### src/rtl/cpu_types_pkg.sv
// Shared CPU types: machine word, RAM handshake state, and memory arbiter state.
// Latency: n/a (type definitions only).
// Backpressure: n/a.
package cpu_types_pkg;

    localparam int WORD_W = 32;

    typedef logic [WORD_W-1:0] word_t;

    // Handshake state reported by the RAM model/controller.
    typedef enum logic [1:0] {
        FREE   = 2'd0,
        BUSY   = 2'd1,
        ACCESS = 2'd2,
        ERROR  = 2'd3
    } ramstate_t;

    // Memory arbiter grant state.
    typedef enum logic [1:0] {
        IDLE   = 2'd0,
        DGRANT = 2'd1,
        IGRANT = 2'd2,
        FAULT  = 2'd3
    } arb_state_t;

    // Width of a counter that must reach limit-1 without wrapping.
    function automatic int countWidth(input int limit);
        return (limit > 1) ? $clog2(limit) : 1;
    endfunction

endpackage

### src/rtl/memory_arbiter_wait_timer.sv
// Grant wait counter: counts grant cycles without ACCESS, flags the last allowed one.
// Latency: expired reflects the registered count combinationally.
// Backpressure: saturates at TIMEOUT-1 and holds; clear dominates advance.
module memory_arbiter_wait_timer
    import cpu_types_pkg::*;
#(
    parameter int TIMEOUT = 64
) (
    input  logic CLK,
    input  logic nRST,
    input  logic clear,
    input  logic advance,
    output logic expired
);

    localparam int CW = countWidth(TIMEOUT);

    logic [CW-1:0] count;

    assign expired = (count == CW'(TIMEOUT - 1));

    // Count waiting grant cycles; cleared outside a grant, never wraps.
    always_ff @(posedge CLK) begin
        if (!nRST) begin
            count <= '0;
        end else if (clear) begin
            count <= '0;
        end else if (advance && !expired) begin
            count <= count + 1'b1;
        end
    end

endmodule

### src/rtl/memory_arbiter.sv
// Single-port RAM arbiter between instruction fetch and data access, with fairness and watchdog.
// Latency: grant one cycle after request; hit pulse one cycle after RAM ACCESS (zero-wait: request n -> hit n+2).
// Backpressure: requesters hold their request until hit; RAM BUSY/FREE stalls the grant up to TIMEOUT cycles.
module memory_arbiter
    import cpu_types_pkg::*;
#(
    parameter int TIMEOUT = 64
) (
    input  logic      CLK,
    input  logic      nRST,
    input  logic      iREN,
    input  word_t     iaddr,
    input  logic      dREN,
    input  logic      dWEN,
    input  word_t     daddr,
    input  word_t     dstore,
    output logic      ihit,
    output word_t     iload,
    output logic      dhit,
    output word_t     dload,
    output logic      ramREN,
    output logic      ramWEN,
    output word_t     ramaddr,
    output word_t     ramstore,
    input  word_t     ramload,
    input  ramstate_t ramstate,
    output logic      fault
);

    arb_state_t state;
    arb_state_t nextState;

    // Set when the most recent completed access belonged to the data side.
    logic lastGrantData;
    logic lastGrantNext;

    logic dReq;
    logic ihitNext;
    logic dhitNext;
    logic captureI;
    logic captureD;
    logic faultNext;
    logic timerClear;
    logic timerAdvance;
    logic timerExpired;

    assign dReq = dREN | dWEN;

    memory_arbiter_wait_timer #(
        .TIMEOUT (TIMEOUT)
    ) uWaitTimer (
        .CLK     (CLK),
        .nRST    (nRST),
        .clear   (timerClear),
        .advance (timerAdvance),
        .expired (timerExpired)
    );

    // Registered state, hit pulses, load data, sticky fault and fairness flag.
    always_ff @(posedge CLK) begin
        if (!nRST) begin
            state         <= IDLE;
            ihit          <= 1'b0;
            dhit          <= 1'b0;
            iload         <= '0;
            dload         <= '0;
            fault         <= 1'b0;
            lastGrantData <= 1'b0;
        end else begin
            state         <= nextState;
            ihit          <= ihitNext;
            dhit          <= dhitNext;
            fault         <= faultNext;
            lastGrantData <= lastGrantNext;
            if (captureI) begin
                iload <= ramload;
            end
            if (captureD) begin
                dload <= ramload;
            end
        end
    end

    // Next-state selection and RAM port drive from the current grant.
    always_comb begin
        nextState     = state;
        ramREN        = 1'b0;
        ramWEN        = 1'b0;
        ramaddr       = '0;
        ramstore      = '0;
        ihitNext      = 1'b0;
        dhitNext      = 1'b0;
        captureI      = 1'b0;
        captureD      = 1'b0;
        lastGrantNext = lastGrantData;
        faultNext     = fault;
        timerClear    = 1'b1;
        timerAdvance  = 1'b0;

        case (state)
            IDLE: begin
                // A requester just served is still holding its request this cycle.
                if (!(ihit || dhit)) begin
                    if (dReq && iREN) begin
                        nextState = lastGrantData ? IGRANT : DGRANT;
                    end else if (dReq) begin
                        nextState = DGRANT;
                    end else if (iREN) begin
                        nextState = IGRANT;
                    end
                end
            end

            DGRANT: begin
                ramaddr    = daddr;
                ramstore   = dstore;
                ramWEN     = dWEN;
                ramREN     = dREN & ~dWEN;
                timerClear = 1'b0;
                if (ramstate == ERROR) begin
                    nextState = FAULT;
                    faultNext = 1'b1;
                end else if (!dReq) begin
                    nextState = IDLE;
                end else if (ramstate == ACCESS) begin
                    nextState     = IDLE;
                    dhitNext      = 1'b1;
                    captureD      = ~dWEN;
                    lastGrantNext = 1'b1;
                end else if (timerExpired) begin
                    nextState = FAULT;
                    faultNext = 1'b1;
                end else begin
                    timerAdvance = 1'b1;
                end
            end

            IGRANT: begin
                ramaddr    = iaddr;
                ramREN     = 1'b1;
                timerClear = 1'b0;
                if (ramstate == ERROR) begin
                    nextState = FAULT;
                    faultNext = 1'b1;
                end else if (!iREN) begin
                    nextState = IDLE;
                end else if (ramstate == ACCESS) begin
                    nextState     = IDLE;
                    ihitNext      = 1'b1;
                    captureI      = 1'b1;
                    lastGrantNext = 1'b0;
                end else if (timerExpired) begin
                    nextState = FAULT;
                    faultNext = 1'b1;
                end else begin
                    timerAdvance = 1'b1;
                end
            end

            FAULT: begin
                faultNext = 1'b1;
            end

            default: begin
                nextState = IDLE;
            end
        endcase
    end

endmodule

### config.mk
export PLATFORM = asap7
export DESIGN_NAME = memory_arbiter
export DESIGN_NICKNAME = d
export VERILOG_FILES = /design/src/rtl/cpu_types_pkg.sv /design/src/rtl/memory_arbiter_wait_timer.sv /design/src/rtl/memory_arbiter.sv
export SDC_FILE = /design/constraint.sdc
export NUM_CORES = 1
export LEC_CHECK = 0
export BUFFER_PORTS_ARGS = -buffer_cell BUFx2_ASAP7_75t_R
export CAP_MARGIN = 30
export CORE_MARGIN = 2.5
export CORE_UTILIZATION = 41
export CORNER = BC
export DETAILED_ROUTE_END_ITERATION = 7
export PLACE_DENSITY = 0.79
export SLEW_MARGIN = 20
export SYNTH_ARGS = -nofsm -noshare
export SYNTH_HDL_FRONTEND = slang
export SYNTH_HIERARCHICAL = 1
export SYNTH_MINIMUM_KEEP_SIZE = 0
export SYNTH_SLANG_ARGS = --single-unit
### constraint.sdc
# times in ps, capacitances in fF
create_clock -name CLK -period 210 [get_ports CLK]
set_clock_uncertainty 5 [all_clocks]
set_input_delay 10.5 -clock CLK [delete_from_list [all_inputs] [get_ports CLK]]
set_output_delay 10.5 -clock CLK [all_outputs]
set_load 5 [all_outputs]
==> metrics.txt, run 1 <==
Worst VDD drop 0.009733 V; TritonCTS clock tree done; Num CTS Buffers 9; min-delay worst type input port to flop; Site Rows 42; Pins Over Slew Limit 0; post-layout minimum cycle time 208.3 ps; pre-CTS WS 6.789 ps; switching power total 0.7949 mW; Worst R2R Path Depth 7; largest net degree at the start of global routing 44; vias per std cell 6.662; GPL Wtd Cong 0.6030; Tot Pwr 2.096 mW; Synth cell types 32; Clock power frac 0.192; I/O Buffers 267; maximum buffer depth of the clock tree 2; Starting Density 0.4256; startpoint type of the worst setup path flop; Syn Nets 581; hold_sp ramload[26]; slew margin rel. 0.7582; pin slew with the least headroom to its limit 77.39 ps; die height 16.72 um; CP startpoint state[0]$_SDFFE_PN0P_; LEAKAGE 56.51 nW; f_max 4801 MHz; Residual DRC 0; setup TNS 0 ps; Die ar. 279.5 sq um; Internal 1.301 mW; final wirelength 2187 um; Vias 5,789; All-Layer GR Usage 0.08917; Area growth syn-to-layout 51.83%; Crit Path Max Fanout 34; sequential share of the synthesized area 0.3937; wire length per cell 2.517 um; Crit Path Category flop to primary output; vias in the first global route 5,540; sequential power share 0.291; clk slew on worst S/H paths 18 ps; hold depth 4; Mean Syn Cell Area 0.1262 sq um; Final ANT Viol Nets 0; Final Setup Violations 0; final setup margin 1.701 ps; total gr overflow 0; register bit total from synthesis 76; first-pass GRT wire length 3137 um; dpl cell area 76.40 sq um; IO Count 268; Switching Fraction 0.3792; max cap viols 0; First DRT Iteration DRCs 153; Final Cycle Share 0.9919; ys flop type DFFHQNx1; diode count 0; Gate power share 0.517; layout cell share with drive strength beyond 1 0.6204; root buf cell BUFx4; Worst Hold End iload[26]$_SDFFE_PN0P_; Async SR Flop Fraction 0; worst reg2reg path startpoint state[0]$_SDFFE_PN0P_; H-tree depth 3; reg2reg setup slack 5 ps; first-pass iteration count of the detailed router 3; Core ar. 132.3 sq um; Mapped Cells 446; CTS Sinks 76; data arrival time of the worst path 193 ps; Critical Path End Type primary output; placed wire-length estimate 1717 um; Power Dens Cells 24,530 mW/mm^2; Crit path required time 195 ps; RSZ-0062 raised after global routing yes; Nets 917; Synth Warn # 33; Worst R2R End uWaitTimer/count[4]$_SDFFE_PP0P_; count of final hold-check violations 0; final instance area 85.47 sq um; status completed; worst skew pair latency 47 ps; DIE WIDTH 16.72 um; Post-Syn Area 56.29 sq um
[routing by layer]
layer / wire (um) / track usage
M7: 0 / 0
M6: 0 / 0
M5: 326 / 0.07834
M4: 236 / 0.04754
M3: 967 / 0.1671
M2: 657 / 0.1497
[logic make-up (layout without fill, tap and decap cells)]
group	count (synthesis)	in the layout	synth area share
buffers and inverters	118	457	0.1357
flip-flops	76	76	0.3937
AO/OA/AOI/OAI	121	121	0.2606
AND/OR/NAND/NOR	131	131	0.2100
[worst max-delay path by stage]
stage,end,cells past startpoint
CTS,ramaddr[8],5
global placement,uWaitTimer/count[4]$_SDFFE_PP0P_,7
finish,ramaddr[13],4
floorplan,uWaitTimer/count[4]$_SDFFE_PP0P_,9
detailed placement,uWaitTimer/count[4]$_SDFFE_PP0P_,7
global route,ramaddr[11],5
[cells in the final DEF (no fill, tap or decap), types with 3 or more instances in the layout]
cell type  instances
DFFHQNx1          75
AO22x2            21
BUFx4f             4
BUFx6f            13
BUFx2            311
AND3x1            38
OR3x1              5
BUFx3             35
INVx1             78
OA211x2           69
BUFx4              9
AO22x1            12
NOR2x1             3
OA21x2             7
AND2x2             4
NAND2x1           68
[critical path, cell delays in order (launching register included)]
cell      delay [ps]
DFFHQNx2          52
AND2x2            22
BUFx6f            18
AO22x1            27
BUFx3             18
[power by group through the flow]
stage	registers [mW]	clock network, mW	logic [mW]
after floorplan	0.625	0	0.662
after global placement	0.629	0	0.916
after detailed placement	0.630	0	0.923
after CTS	0.611	0.406	0.973
after global routing	0.611	0.424	1.12
final	0.610	0.403	1.08
[repair_timing]
action / CTS / global route
setup buffers: 0 / 2
pin swaps: 0 / 13
hold buffers: 71 / 0
endpoints found under the setup margin: 65 / 65
resized for setup: 16 / 62
endpoints found under the hold margin: 69 / 0
gates cloned: 0 / 2
[cells in the mapped netlist (all sizes together) (2+ instances only)]
library cell	count	share of area
AO21	2	0.0031
OAI21	2	0.0041
AND3	39	0.061
AO221	2	0.0052
NAND2	69	0.11
DFFHQN	76	0.39
OR5	2	0.0041
AND2	5	0.0078
OA211	69	0.14
AOI211	2	0.0062
INV	81	0.064
OR3	5	0.0078
OA21	7	0.013
BUF	37	0.072
NOR2	3	0.0047
OR4	2	0.0036
AND5	2	0.0041
AO22	33	0.077
[sequential cells by signal (all words and copies together) (netlist names)]
| signal | count |
|---|---|
| dload | 32 |
| iload | 32 |
| uWaitTimer/count | 6 |
| state | 2 |
| dhit | 1 |
| fault | 1 |
| ihit | 1 |
| lastGrantData | 1 |
[through the flow]
step	std cells	hold WS [ps]	util
2_1_floorplan	446	8.258	-
3_3_place_gp	780	26.22	0.5776
3_5_place_dp	780	26.43	0.5776
4_1_cts	865	0.1445	0.6332
5_1_grt	869	0.06345	0.6462
6_report	869	2.578	0.6462
[cell type report]
| cell class | instances | area, sq um |
|---|---|---|
| flip-flops and latches | 76 | 22.18 |
| well taps | 84 | 2.449 |
| multi-input cells | 252 | 27.00 |
| inverters | 81 | 3.630 |
| clock buffers | 14 | 1.852 |
| fillers | 654 | 46.80 |
| repair buffers | 362 | 28.36 |
No activity file was read; power rests on OpenSTA's default activity.
==> inputs of run 2 (changes only) <==
--- a/config.mk
+++ b/config.mk
@@ -7,6 +7,7 @@
 export LEC_CHECK = 0
 export BUFFER_PORTS_ARGS = -buffer_cell BUFx2_ASAP7_75t_R
 export CAP_MARGIN = 30
+export CORE_ASPECT_RATIO = 1.1
 export CORE_MARGIN = 2.5
 export CORE_UTILIZATION = 41
 export CORNER = BC
==> metrics.txt, run 2 (synthesis results as in run 1) <==
Final ANT Viol Nets 0 (unchanged); Starting Density 0.4260 (about the same); layout cell share with drive strength beyond 1 0.6344 (+0.01404); hold_sp ramload[19]; Area growth syn-to-layout 55.14%; placed wire-length estimate 1718 um (about the same); Site Rows 44 (+4.8%); Crit Path Category flop to flop; setup TNS 0 ps (unchanged); f_max 4774 MHz (-0.56%); sequential power share 0.285 (-0.006); Crit path required time 244 ps (+49 ps); Critical Path End Type flop; RSZ-0062 raised after global routing yes; vias in the first global route 5,372 (-3.0%); startpoint type of the worst setup path flop; total gr overflow 0 (unchanged); most common cell after layout, fill and taps aside BUFx2; root buf cell BUFx4; I/O Buffers 267 (unchanged); worst skew pair latency 47 ps (about the same); Residual DRC 0 (unchanged); maximum buffer depth of the clock tree 2 (unchanged); dpl cell area 76.57 sq um (+0.23%); final instance area 87.33 sq um (+2.2%); final cell count without fillers 884 (+1.7%); data arrival time of the worst path 243 ps (+50 ps); Die ar. 279.6 sq um (about the same); Nets 926 (+0.98%); count of final hold-check violations 0 (unchanged); post-layout minimum cycle time 209.5 ps (+1.180 ps); Clock power frac 0.185 (-0.007); diode count 0 (unchanged); dpl cells 784 (+0.51%); CTS Sinks 76 (unchanged); Tot Pwr 2.139 mW (+2.0%); vias per std cell 6.491 (-2.6%); wire length per cell 2.505 um (-0.48%); Top Usage Layer GRT M3; DIE WIDTH 16.17 um (-3.3%); IO Count 268 (unchanged); worst reg2reg path startpoint state[0]$_SDFFE_PN0P_; Crit Path Max Fanout 23 (-32%); Switching Fraction 0.3823 (+0.003122); Power Dens Cells 24,490 mW/mm^2 (-0.15%); Core ar. 132.2 sq um (about the same); All-Layer GR Usage 0.08859 (-0.0005796); GRT M3 Usage 0.1696 (+0.002508); min-delay worst type input port to flop; Gate power share 0.530 (+0.013); Worst VDD drop 0.01361 V (+40%); M2 usage 0.1458 (-0.003931); reg2reg setup slack 0.5 ps (-4 ps); fin util 0.6609 (+0.01469); Worst Hold End dload[19]$_SDFFE_PN0P_; first-pass iteration count of the detailed router 4 (+1); first-pass GRT wire length 3115 um (-0.70%); Internal 1.321 mW (+1.5%); TritonCTS clock tree done; Final Setup Violations 0 (unchanged); Final Cycle Share 0.9975 (+0.005619); final wirelength 2214 um (+1.2%); max cap viols 0 (unchanged); H-tree depth 3 (unchanged); commonest non-fill, non-tap cells in the layout BUFx2 (312), INVx1 (78), DFFHQNx1 (76); First DRT Iteration DRCs 157 (+2.6%); hold depth 4 (unchanged); Num CTS Buffers 9 (unchanged); clk slew on worst S/H paths 18 ps (about the same); largest net degree at the start of global routing 35 (-20%); pin slew with the least headroom to its limit 77.50 ps (+0.1091 ps); die height 17.29 um (+3.4%); status completed; Vias 5,738 (-0.88%); LEAKAGE 58.98 nW (+4.4%); GRT M4 Usage 0.05856 (+0.01102); slew margin rel. 0.7578 (about the same); Top Registers dload x32, iload x32, uWaitTimer/count x6; Pins Over Slew Limit 0 (unchanged); Worst R2R Path Depth 7 (unchanged); switching power total 0.8177 mW (+2.9%); GPL Wtd Cong 0.5834 (-3.3%); Worst R2R End iload[28]$_SDFFE_PN0P_
==> run 2: cell types whose count changed in the layout (fill, tap and decap cells not counted) <==
cell / change
BUFx4f: +2
BUFx2: +1
BUFx12f: +2
BUFx3: -5
BUFx6f: +9
BUFx24: -1
DFFHQNx1: +1
BUFx12: +1
AO22x1: -8
INVx3: +2
DFFHQNx2: -1
AO22x2: +8
==> run 2: worst max-delay path by stage <==
| stage | from | endpoint | slack [ps] | depth (start not counted) |
|---|---|---|---|---|
| detailed placement | state[0]$_SDFFE_PN0P_ | uWaitTimer/count[4]$_SDFFE_PP0P_ | 8 | 7 |
| global placement | state[1]$_SDFFE_PN0P_ | uWaitTimer/count[4]$_SDFFE_PP0P_ | 13 | 7 |
| floorplan | state[0]$_SDFFE_PN0P_ | uWaitTimer/count[4]$_SDFFE_PP0P_ | -0.3 | 9 |
| finish | state[0]$_SDFFE_PN0P_ | iload[28]$_SDFFE_PN0P_ | 0.5 | 7 |
| CTS | state[1]$_SDFFE_PN0P_ | ramstore[24] | -0.2 | 4 |
| global route | state[0]$_SDFFE_PN0P_ | ramaddr[5] | -3 | 5 |
==> run 2: layout make-up <==
class                           instances  area (sq um)
Fill cell                             635         44.82
Timing Repair Buffer                  371         29.98
Multi-Input combinational cell        252         27.12
Sequential cell                        76         22.16
Inverter                               81         3.630
Tap cell                               88         2.566
Clock buffer                           14         1.735
Clock inverter                          2        0.1458
==> run 2: stage by stage <==
stage	setup WS, ps	hold slack (ps)
floorplan	-0.2764	8.258
global placement	12.62	27.25
detailed placement	7.827	27.89
CTS	-0.1658	0.05484
global route	-3.418	0.1674
finish	0.5206	2.116
==> run 2: repair_timing <==
action                                  CTS  global route
hold buffers                             74             4
gates cloned                              0             1
endpoints found under the setup margin   64            86
endpoints found under the hold margin    69             5
resized for setup                        35            76
setup buffers                             1             4
pin swaps                                 0            25
==> run 2: layer usage <==
metal	up-vias	part of all wire	wire [um]
M1	2210	-	-
M2	2811	0.29	635
M3	504	0.44	980
M4	211	0.14	311
M5	2	0.13	287
M6	0	0	0
M7	-	0	0
==> run 2: power groups by stage <==
stage                     clock [mW]  sequential (mW)  combinational, mW
after floorplan                    0            0.625              0.662
after global placement             0            0.628              0.916
after detailed placement           0            0.629              0.923
after CTS                      0.401            0.608               1.00
after global routing           0.417            0.609               1.17
final                          0.396            0.609               1.13
==> run 2: critical path, cell delays in order, from the launching register on <==
cell	delay [ps]
DFFHQNx1	51
BUFx3	19
BUFx4f	15
NAND2x1	9
OR4x2	40
BUFx12f	21
NAND2x1	11
OA211x2	20
==> inputs of run 3 (changes only) <==
--- a/config.mk
+++ b/config.mk
@@ -8,7 +8,7 @@
 export BUFFER_PORTS_ARGS = -buffer_cell BUFx2_ASAP7_75t_R
 export CAP_MARGIN = 30
 export CORE_ASPECT_RATIO = 1.1
-export CORE_MARGIN = 2.5
+export CORE_MARGIN = 1.5
 export CORE_UTILIZATION = 41
 export CORNER = BC
 export DETAILED_ROUTE_END_ITERATION = 7
==> metrics.txt, run 3 (synthesis results as in run 1) <==
status complete, but fails checks; failing checks negative setup slack; worst skew pair latency 46 ps (about the same); post-layout minimum cycle time 210.9 ps (+1.453 ps); first-pass iteration count of the detailed router 4 (unchanged); Vias 5,715 (-0.40%); Tot Pwr 2.180 mW (+1.9%); vias per std cell 6.531 (+0.62%); root buf cell BUFx4; pre-CTS WS 12.79 ps (+4.958 ps); Worst VDD drop 0.01413 V (+3.8%); I/O Buffers 267 (unchanged); final wirelength 1931 um (-13%); Num CTS Buffers 9 (unchanged); Core ar. 135.2 sq um (+2.3%); All-Layer GR Usage 0.09994 (+0.01134); most common cell after layout, fill and taps aside BUFx2; vias in the first global route 5,433 (+1.1%); worst hold slack 2.172 ps (+0.05561 ps); count of final hold-check violations 0 (unchanged); total gr overflow 0 (unchanged); diode count 0 (unchanged); slew margin rel. 0.7659 (+0.008048); final instance area 86.56 sq um (-0.88%); hold_sp ramload[26]; Final ANT Viol Nets 0 (unchanged); LEAKAGE 57.57 nW (-2.4%); startpoint type of the worst setup path flop; dpl cells 784 (unchanged); max cap viols 0 (unchanged); maximum buffer depth of the clock tree 2 (unchanged); dpl cell area 76.46 sq um (-0.15%); Die ar. 216.7 sq um (-23%); die height 15.29 um (-12%); Critical Path End Type primary output; DIE WIDTH 14.17 um (-12%); # fillers 664 (+4.6%); RSZ-0062 raised after global routing yes; Pins Over Slew Limit 0 (unchanged); worst reg2reg path startpoint state[1]$_SDFFE_PN0P_; IO Count 268 (unchanged); first-pass GRT wire length 2751 um (-12%); Residual DRC 0 (unchanged); wire length per cell 2.207 um (-12%); Crit Path Max Fanout 34 (+48%); Final Setup Violations 2 (+2); Top Registers dload x32, iload x32, uWaitTimer/count x6; Nets 915 (-1.2%); Crit path required time 195 ps (-49 ps); TritonCTS clock tree done; clk slew on worst S/H paths 18 ps (about the same); Crit Path Category flop to primary output; CTS Sinks 76 (unchanged); Area growth syn-to-layout 53.77%; pin slew with the least headroom to its limit 74.93 ps (-2.575 ps); H-tree depth 3 (unchanged); First DRT Iteration DRCs 143 (-8.9%); Site Rows 45 (+2.3%); GPL Wtd Cong 0.6045 (+3.6%); reg2reg setup slack 4 ps (+4 ps); Final Cycle Share 1.004 (+0.006921); Power Dens Cells 25,180 mW/mm^2 (+2.8%); commonest non-fill, non-tap cells in the layout BUFx2 (313), INVx1 (78), DFFHQNx1 (75); placed wire-length estimate 1465 um (-15%); f_max 4741 MHz (-0.69%); Starting Density 0.4165 (-0.009468); largest net degree at the start of global routing 47 (+34%); min-delay worst type input port to flop; CP startpoint state[1]$_SDFFE_PN0P_; layout cell share with drive strength beyond 1 0.6255 (-0.008944); final setup margin -0.9329 ps (-1.453 ps); setup TNS -0.9560 ps (-0.9560 ps); fin util 0.6405 (-0.02040); data arrival time of the worst path 195 ps (-48 ps); final cell count without fillers 875 (-1.0%)
==> run 3: timing repair <==
item / 4_1_cts / 5_1_grt
hold buffers: 72 / 0
resized for setup: 25 / 73
setup buffers: 0 / 2
pin swaps: 0 / 5
setup endpoints to repair: 40 / 45
gates cloned: 0 / 1
endpoints found under the hold margin: 69 / 0
==> run 3: area by class of cell <==
class	count	area, sq um	share of cell area
timing repair buffer	360	28.82	0.3330
sequential	76	22.18	0.2562
multi-input combinational	252	27.06	0.3126
inverter	81	3.630	0.04194
tap	90	2.624	0.03032
clock buffer	15	2.172	0.02510
clock inverter	1	0.07290	0.0008422
==> run 3: per-layer routing <==
metal	GRT usage	wire length [um]
M2	0.1921	600
M3	0.1950	873
M4	0.04891	241
M5	0.05485	216
M6	0	0
M7	0	0
==> run 3: critical path, stage by stage (launching register included) <==
cell,delay (ps)
DFFHQNx1,45
INVx2,11
AND2x2,19
BUFx12f,16
AO22x2,26
BUFx3,16
==> run 3: worst paths after layout <==
path | end | depth (start not counted)
min | dload[26]$_SDFFE_PN0P_ | 4
max | ramaddr[28] | 5
max reg2reg | dload[11]$_SDFFE_PN0P_ | 6
min reg2reg | fault$_SDFFE_PN0P_ | 2
==> run 3: power breakdown <==
group          internal, mW  switching (mW)
combinational         0.513           0.597
clock                 0.266           0.193
sequential            0.589          0.0202
total                  1.37           0.811
